`src/rtl/ex_9_dispatch.sv`:
```
// One-to-six dispatcher: priority-decoded sel1..sel5 routes each accepted word into one of six one-entry slots (a..f).
// Word is visible on its slot one edge after accept; in_ready drops only while the decoded slot is full and not being acked.
module ex_9_dispatch #(
   parameter int WIDTH = 4
) (
   input  logic             clk,
   input  logic             rst_n,
   input  logic             in_valid,
   output logic             in_ready,
   input  logic [WIDTH-1:0] in_data,
   input  logic             sel1,
   input  logic             sel2,
   input  logic             sel3,
   input  logic             sel4,
   input  logic             sel5,
   output logic [WIDTH-1:0] a,
   output logic [WIDTH-1:0] b,
   output logic [WIDTH-1:0] c,
   output logic [WIDTH-1:0] d,
   output logic [WIDTH-1:0] e,
   output logic [WIDTH-1:0] f,
   output logic [5:0]       out_valid,
   input  logic [5:0]       out_ack,
   output logic [2:0]       occupancy,
   output logic [2:0]       last_dest
);

   logic [2:0]            dest;
   logic                  accept;
   logic [5:0]            acc_mask;
   logic [5:0]            vld_q, vld_d;
   logic [5:0][WIDTH-1:0] slot_q, slot_d;
   logic [2:0]            occ_q, occ_d;
   logic [2:0]            last_q, last_d;
   logic [2:0]            drained;

   // Earlier terms win; later selects are don't-care once a higher one matches.
   always_comb begin
      dest = 3'd5;
      if (sel1)              dest = 3'd0;
      else if (sel2 && sel3) dest = 3'd1;
      else if (sel2)         dest = 3'd2;
      else if (sel4)         dest = 3'd3;
      else if (sel5)         dest = 3'd4;
   end

   assign in_ready = !vld_q[dest] || out_ack[dest];
   assign accept   = in_valid && in_ready;

   always_comb begin
      acc_mask = '0;
      slot_d   = slot_q;
      last_d   = last_q;
      drained  = '0;
      if (accept) begin
         acc_mask[dest] = 1'b1;
         slot_d[dest]   = in_data;
         last_d         = dest;
      end
      // Acks on empty slots fall out naturally: they clear nothing and count nothing.
      vld_d = (vld_q & ~out_ack) | acc_mask;
      for (int i = 0; i < 6; i++) begin
         drained = drained + {2'b00, vld_q[i] & out_ack[i] & ~acc_mask[i]};
      end
      occ_d = occ_q + {2'b00, accept & ~vld_q[dest]} - drained;
   end

   always_ff @(posedge clk or negedge rst_n) begin
      if (!rst_n) begin
         vld_q  <= '0;
         slot_q <= '0;
         occ_q  <= '0;
         last_q <= '0;
      end else begin
         vld_q  <= vld_d;
         slot_q <= slot_d;
         occ_q  <= occ_d;
         last_q <= last_d;
      end
   end

   assign a         = slot_q[0];
   assign b         = slot_q[1];
   assign c         = slot_q[2];
   assign d         = slot_q[3];
   assign e         = slot_q[4];
   assign f         = slot_q[5];
   assign out_valid = vld_q;
   assign occupancy = occ_q;
   assign last_dest = last_q;

endmodule

```
`config.mk`:
```
export PLATFORM = asap7
export DESIGN_NAME = ex_9_dispatch
export DESIGN_NICKNAME = d
export VERILOG_FILES = /design/src/rtl/ex_9_dispatch.sv
export SDC_FILE = /design/constraint.sdc
export NUM_CORES = 1
export LEC_CHECK = 0
export BUFFER_PORTS_ARGS = -buffer_cell BUFx4_ASAP7_75t_R
export CORE_MARGIN = 1
export CORE_UTILIZATION = 56
export CORNER = BC
export CTS_BUF_LIST = BUFx8_ASAP7_75t_R
export DETAILED_ROUTE_END_ITERATION = 8
export PLACE_DENSITY = 0.83
export SLEW_MARGIN = 30
export SYNTH_ARGS = -nofsm -noshare
export SYNTH_HDL_FRONTEND = slang
export SYNTH_SLANG_ARGS = --single-unit
```
`constraint.sdc`:
```
# times in ps, capacitances in fF
create_clock -name clk -period 630 [get_ports clk]
set_clock_uncertainty 15 [all_clocks]
set_input_delay 63 -clock clk [delete_from_list [all_inputs] [get_ports clk]]
set_output_delay 63 -clock clk [all_outputs]
set_load 5 [all_outputs]
```
# After elaboration in Yosys (flattened, before gate mapping)
# Cells that the tools add are included.
[word_totals]
regBits = 36
latch_bits = 0
ram_bits = 0
romBits = 0
in_bits = 18
output_inout_bits = 37
wordCells = 61
mem_count = 0
[op_classes]
addsub = 7
mul = 0
div_mod_pow = 0
order_cmp = 2
n_eq_ne = 0
shift = 0
mux = 15
bitwise = 23
n_reduce_logical = 5
[ops]
columns = ["operator", "n"]
rows = [
  ["bitwise mux 24 bit", 1],
  ["AND 1 bit", 13],
  ["adder 3 x 1 -> 3 bit", 4],
  ["demux 4 bit (select 3 bit)", 1],
  ["2-to-1 mux 3 bit", 4],
  ["inverter 1 bit", 7],
  ["AND 6 bit", 1],
  ["binary-select mux 1 bit (select 3 bit)", 2],
  ["2-to-1 mux 6 bit", 1],
  ["inverter 6 bit", 1],
  ["OR 6 bit", 1],
  ["< comparator 3 x 4 -> 1 bit, second input constant", 1],
  ["2-to-1 mux 1 bit", 4],
  ["2-to-1 mux 4 bit", 1],
  ["adder 2 x 1 -> 3 bit", 1],
  ["demux 1 bit (select 3 bit)", 1],
  [">= comparator 3 x 1 -> 1 bit, second input constant", 1],
  ["logical AND 1 bit", 3],
  ["subtractor 3 bit", 1],
  ["adder 1 x 1 -> 2 bit", 1],
  ["zero test 1 bit", 1],
  ["logical OR 1 bit", 1],
]

# Logic depth before layout (Yosys ltp)
# Gate-level depths: netlist (run 1).
[logic_depth]
ltp_word = 19
depth_mapped = 17

# Least setup slack after synthesis (run 1)
# Ideal clock, no wire load.
[synth_timing]
path_kind = "input-to-reg"
startpoint = "input port sel2"
endpoint = "register occ_q[2] (netlist: occupancy[2])"
setup_ps = 14.7
arrival_time_ps = 449.5
setup_slack_ps = 150.8
path_stages = 16
path_cell_list = "BUFx6f -> NOR2x2 -> AOI221x1 -> OA33x2 -> NAND2x2 -> AOI211x1 -> BUFx6f -> NAND2x2 -> AND3x2 -> FAx1 -> AND2x2 -> FAx1 -> FAx1 -> XNOR2x2 -> XNOR2x2 -> XNOR2x2"
[synth_between]
elab_chain_cells = 17
[synth_rtl]
columns = ["item", "line_no", "text"]
rows = [
  ["start, declared", "12", "input logic sel2,"],
  ["2-to-1 mux 3 bit or logical AND 1 bit (tied branches)", "42, 41", ""],
  ["2-to-1 mux 3 bit *", "41", "else if (sel2 && sel3) dest = 3'd1;"],
  ["2-to-1 mux 3 bit *", "40", "if (sel1) dest = 3'd0;"],
  ["parallel branches: the longest is 13 deep, another holds < comparator 3 x 4 -> 1 bit", "--", ""],
  ["subtractor 3 bit *", "65", "occ_d = occ_q + {2'b00, accept & ~vld_q[dest]} - drained;"],
  ["named net occ_d[2]", "33", "logic [2:0] occ_q, occ_d;"],
  ["end signal, assigned", "72", "occ_q <= '0;"],
  ["end signal, assigned", "77", "occ_q <= occ_d;"],
  ["end, declared", "33", ""],
]
# Mark *: on every way through the listed nets, which the timed path passes. The select of a mux whose other input is x is not followed.
# A chain may end at the register's enable or synchronous reset.

# Final worst setup path (run 1)
# Same ends and word-level chain as after synthesis.

==> results of run 1 <==
-- cell families after synthesis --
logic type / count (synthesis) / share of synthesized area (%)
AND/OR/NAND/NOR: 56 / 17.9
AO/OA/AOI/OAI: 50 / 19.8
buffers and inverters: 50 / 8.96
flip-flops: 36 / 46.6
XOR/XNOR: 7 / 3.83
adder cells (fa/ha/maj): 4 / 2.79
other: 1 / 0.149
-- flip-flops by register name, summed over array words and instances, names as in the netlist --
name / cells
e: 4
last_dest: 3
b: 4
c: 4
out_valid: 6
a: 4
d: 4
occupancy: 3
f: 4
-- worst min-delay path by stage --
stage / to / slack [ps] / cells after the start
after floorplan: out_valid[0] / 22 / 1
after global placement: out_valid[3] / 24 / 1
after detailed placement: out_valid[3] / 24 / 1
after CTS: out_valid[3] / 22 / 2
after global routing: out_valid[3] / 21 / 2
final: out_valid[4] / 18 / 1
-- synth_stat cells --
cell type    count
AND2x2           2
XNOR2x2          4
OA22x2           1
INVx1           42
DFFASRHQNx1     36
AO32x1           1
AO21x1          11
AO221x1          1
OR4x1            2
AOI21x1          1
AOI221x1         1
NAND2x2          2
AO211x2          2
TIEHIx1          1
OAI21x1          7
NOR2x2           1
NOR3x1           1
BUFx3            4
AND3x1          13
BUFx2            2
OR2x2            3
AND3x2           1
OA33x2           1
AO31x2           1
AND4x1           2
OA211x2          2
NAND2x1         24
OR3x2            1
XOR2x2           3
BUFx6f           2
NOR2x1           2
OA21x2          20
OR3x1            2
AOI211x1         1
FAx1             4
-- layer usage --
| metal | GRT usage (%) | wire, um |
|---|---|---|
| M2 | 19.1 | 201 |
| M3 | 16.4 | 272 |
| M4 | 3.47 | 67 |
| M5 | 3.38 | 29 |
| M6 | 0 | 0 |
| M7 | 0 | 0 |
-- critical path, stage by stage --
cell	delay (ps)
BUFx4	22
NOR2x2	16
AOI221x1	39
OA33x2	38
NAND2x2	15
AOI211x1	51
NAND2x1	43
AND3x1	26
FAx1	43
AND2x2	24
FAx1	43
FAx1	26
XNOR2x2	30
XNOR2x2	21
XNOR2x2	20
-- stage by stage --
step | power [mW] | instances
finish | 0.359 | 345
global placement | 0.284 | 337
CTS | 0.360 | 345
detailed placement | 0.285 | 337
floorplan | 0.235 | 239
global route | 0.368 | 345
-- layout make-up --
class                           instances  area, um^2
Tie cell                               36        1.57
Multi-Input combinational cell        117        13.0
Inverter                               42        1.84
Timing Repair Buffer                   54        5.51
Tap cell                               52        1.52
Clock buffer                            6        1.05
Clock inverter                          2       0.131
Fill cell                             276        12.2
Sequential cell                        36        13.6
-- power by group --
part	internal, mW	total [mW]	switching [mW]
clock	0.0443	0.0749	0.0306
sequential	0.105	0.118	0.0131
combinational	0.0820	0.167	0.0846
==> reports/metrics.yaml, run 1 <==
run_status:
  outcome: "completed"
logic_synthesis:
  synth_top_area_share_pct: 46.6
  seq_area_frac_synth_pct: 46.6
  synth_largest_area_cell: "DFFASRHQNx1"
  synth-seq-cells: 36
  synth_area_leaders: "DFFASRHQNx1, NAND2x1, OA21x2, INVx1, AND3x1"
  netlist-cell-type-count: 35
  avgSynthCellArea_um2: 0.144
  yosys_warnings: 1
  netlist_area_um2: 29.3
  syn_inst: 204
die:
  fp-row-count: 26
  die_w_um: 9.23
  ios: 55
  start_util_pct: 58.1
  die_h_um: 9.23
  core_area_um2: 50.4
  design.die.area_um2: 85.2
layout:
  final_area_um2: 38.2
  layout.nets: 314
  antenna_cells: 0
  final_core_utilization_pct: 75.9
  drive_gt1_share_pct: 35.8
  syn2layout_area_growth_pct: 30.6
  mostFrequentLayoutCells: "BUFx4, INVx1, DFFASRHQNx1, TIEHIx1, NAND2x1"
  layout_commonest_cell: "BUFx4"
global_route:
  grt_pass1_vias: 2033
  overflow: 0
  grt_use_total_pct: 8.61
  grt_max_degree: 37
  grt_first_pass_wirelength_um: 927
sta:
  drv_slew: 0
  setup_ws_ps: 111
  period_share_pct: 82.3
  setup-violations-final: 0
  tightest_slew_ps: 102
  grt_setup_unrepaired: "no"
  final.setup.tns_ps: 0
  min_period_ps: 519
  slew_headroom_pct: 68.3
  hold_ws_ps: 17.6
  finalHoldViolations: 0
  max_freq_ghz: 1.93
clock_tree:
  cts-resized-gates: 0
  cts_made_buffers: 5
  tritoncts: "built"
  htreeDepth: 2
  clockBufferDepth: 2
  clkLatencyLatePin_ps: 36
  cts_setup_buffers: 0
  cts_hold_buf: 0
  cts.clk_slew.worst_paths_ps: 11
  cts_sinks: 36
  root_buffer: "BUFx8"
pwr:
  p_per_area_nw_per_um2: 9400
  max-vdd-ir-drop_mv: 1.85
  leakage_nw: 19.9
setup_path:
  r2r-end: "occupancy[2]"
  startpoint_type: "primary input"
  end_kind: "flop"
  crit_required_ps: 637
  endpoint: "occupancy[2]"
  reg2regPathDepth: 14
  arrival_ps: 526
  path_class: "primary input to flop"
  r2r_start: "out_valid[0]"
  worstSetupStartpoint: "sel2"
  r2r_slack_ps: 135
  crit_fanout: 11
run:
  maxCapViolations: 0
routing:
  ant_nets: 0
  dr.pass1.iters: 4
  drc: 0
  drt-vias-per-instance: 5.99
  wl_per_cell_um: 1.66
  drt_iter0_markers: 35
  num_vias: 2068
  drt-total-wl_um: 571
placed_design:
  gp_congestion: 0.541
  dp_hpwl_um: 454
  placed_area_um2: 37.1
  dpl_worst_slack_ps: 79.4
  portBuffers: 54
worst_hold_path:
  hold_class: "primary input to async pin"
Power figures use the tool's default switching activity.
==> run 2: changes to the inputs <==
Settings changed: CORE_UTILIZATION 56 to 50, PLACE_DENSITY 0.83 to 0.79.
Clock period 630 ps to 470 ps, I/O delays scaled along.
==> reports/metrics.yaml, run 2 (synthesized netlist as in run 1, its figures left out) <==
sta:
  drv_slew: 0
  slew_headroom_pct: 78.5
  grt_setup_unrepaired: "no"
  period_share_pct: 92.3
  final.setup.tns_ps: 0
  min_period_ps: 434
  setup-violations-final: 0
  max_freq_ghz: 2.31
  tightest_slew_ps: 68.6
  finalHoldViolations: 0
pwr:
  max-vdd-ir-drop_mv: 2.27
  seqPwrFrac_pct: 33.3
  p_per_area_nw_per_um2: 12100
  pwr-share-clk_pct: 19.3
  swShare_pct: 36.1
  power_switching_uw: 171
  p_comb_share_pct: 47.4
  leakage_nw: 20.9
  internal_power_uw: 303
setup_path:
  end_kind: "flop"
  path_class: "flop to flop"
  crit_fanout: 7
  crit_required_ps: 478
  startpoint_type: "flop"
  arrival_ps: 441
clock_tree:
  htreeDepth: 2
  cts-resized-gates: 0
  clkLatencyLatePin_ps: 36
  clockBufferDepth: 2
  cts_setup_buffers: 0
  tritoncts: "built"
  root_buffer: "BUFx8"
  cts_made_buffers: 5
  cts_sinks: 36
  cts_hold_buf: 0
  cts.clk_slew.worst_paths_ps: 11
die:
  start_util_pct: 50.9
  core_area_um2: 57.6
  die_h_um: 9.65
  die_w_um: 9.65
  ios: 55
  fp-row-count: 28
  design.die.area_um2: 93.2
layout:
  antenna_cells: 0
  instances_no_fill: 359
  final_core_utilization_pct: 67.9
  drive_gt1_share_pct: 38.0
  layout_commonest_cell: "BUFx4"
  syn2layout_area_growth_pct: 33.5
  mostFrequentLayoutCells: "BUFx4, INVx1, DFFASRHQNx1, TIEHIx1, NAND2x1"
  largest_reg_flops: 6
  final_area_um2: 39.1
  layout.nets: 324
worst_hold_path:
  hold_class: "primary input to flop"
routing:
  wl_m4_um: 69
  drc: 0
  dr.pass1.iters: 3
  drt-vias-per-instance: 5.89
  num_vias: 2114
  m3WireLength_um: 274
  drt_iter0_markers: 30
  wl_per_cell_um: 1.58
  drt-total-wl_um: 568
  wl_m2_um: 195
  ant_nets: 0
global_route:
  grt_first_pass_wirelength_um: 933
  overflow: 0
  grt_max_degree: 37
  grt_use_total_pct: 8.11
  grt_pass1_vias: 2035
run_status:
  outcome: "completed"
placed_design:
  portBuffers: 54
  gp_congestion: 0.526
  placed_area_um2: 38.1
  dp_hpwl_um: 447
  dp_cells: 351
run:
  maxCapViolations: 0
## run 2: final cells by class
type	count	area, um^2
Timing Repair Buffer	64	6.39
Sequential cell	36	13.6
Multi-Input combinational cell	117	13.0
Clock buffer	5	0.875
Inverter	42	1.84
Tie cell	36	1.57
Fill cell	317	18.5
Clock inverter	3	0.175
Tap cell	56	1.63
## run 2: final timing paths
| check | cells past startpoint | slack, ps | to | start |
|---|---|---|---|---|
| setup / recovery | 14 | 36 | occupancy[2] | out_valid[0] |
| hold / removal | 2 | 6 | out_valid[2] | out_ack[2] |
| setup reg to reg | 14 | 36 | occupancy[2] | out_valid[0] |
| hold reg to reg | 1 | 24 | out_valid[0] | out_valid[0] |
| max in group asynchronous | 1 | 416 | b[3] | rst_n |
| min in group asynchronous | 1 | 7 | out_valid[4] | rst_n |
## run 2: critical path, cell delays in order, from the launching register on
cell and delay [ps]:
DFFASRHQNx1 44, INVx1 14, AO32x1 22, AO31x2 21
OA22x2 26, AOI211x1 31, NAND2x1 19, AND3x1 23
FAx1 43, AND2x2 25, FAx1 41, FAx1 25
XNOR2x2 30, XNOR2x2 21, XNOR2x2 20
## run 2: through the flow
step | worst slack (ps) | hold slack, ps | power (mW)
final | 36.3 | 5.92 | 0.473
after global routing | 21.1 | 5.81 | 0.487
after CTS | 36.1 | 6.30 | 0.476
after detailed placement | 3.02 | 24.0 | 0.385
after global placement | 8.75 | 23.3 | 0.383
after floorplan | 6.76 | 15.1 | 0.315
## run 2: power by group through the flow
stage	Combinational (mW)	Clock [mW]	Sequential, mW
2_1_floorplan	0.157	0	0.158
3_3_place_gp	0.224	0	0.160
3_5_place_dp	0.225	0	0.160
4_1_cts	0.226	0.0920	0.158
5_1_grt	0.233	0.0950	0.159
6_report	0.224	0.0912	0.158
## run 2: metal layers
metal	global-route usage [%]	up-vias	part of all wire, %
M2	17.6	1133	34
M3	15.6	143	48
M6	0	0	0
M7	0	-	0
M1	-	804	-
M5	3.36	0	4.9
M4	3.31	34	12
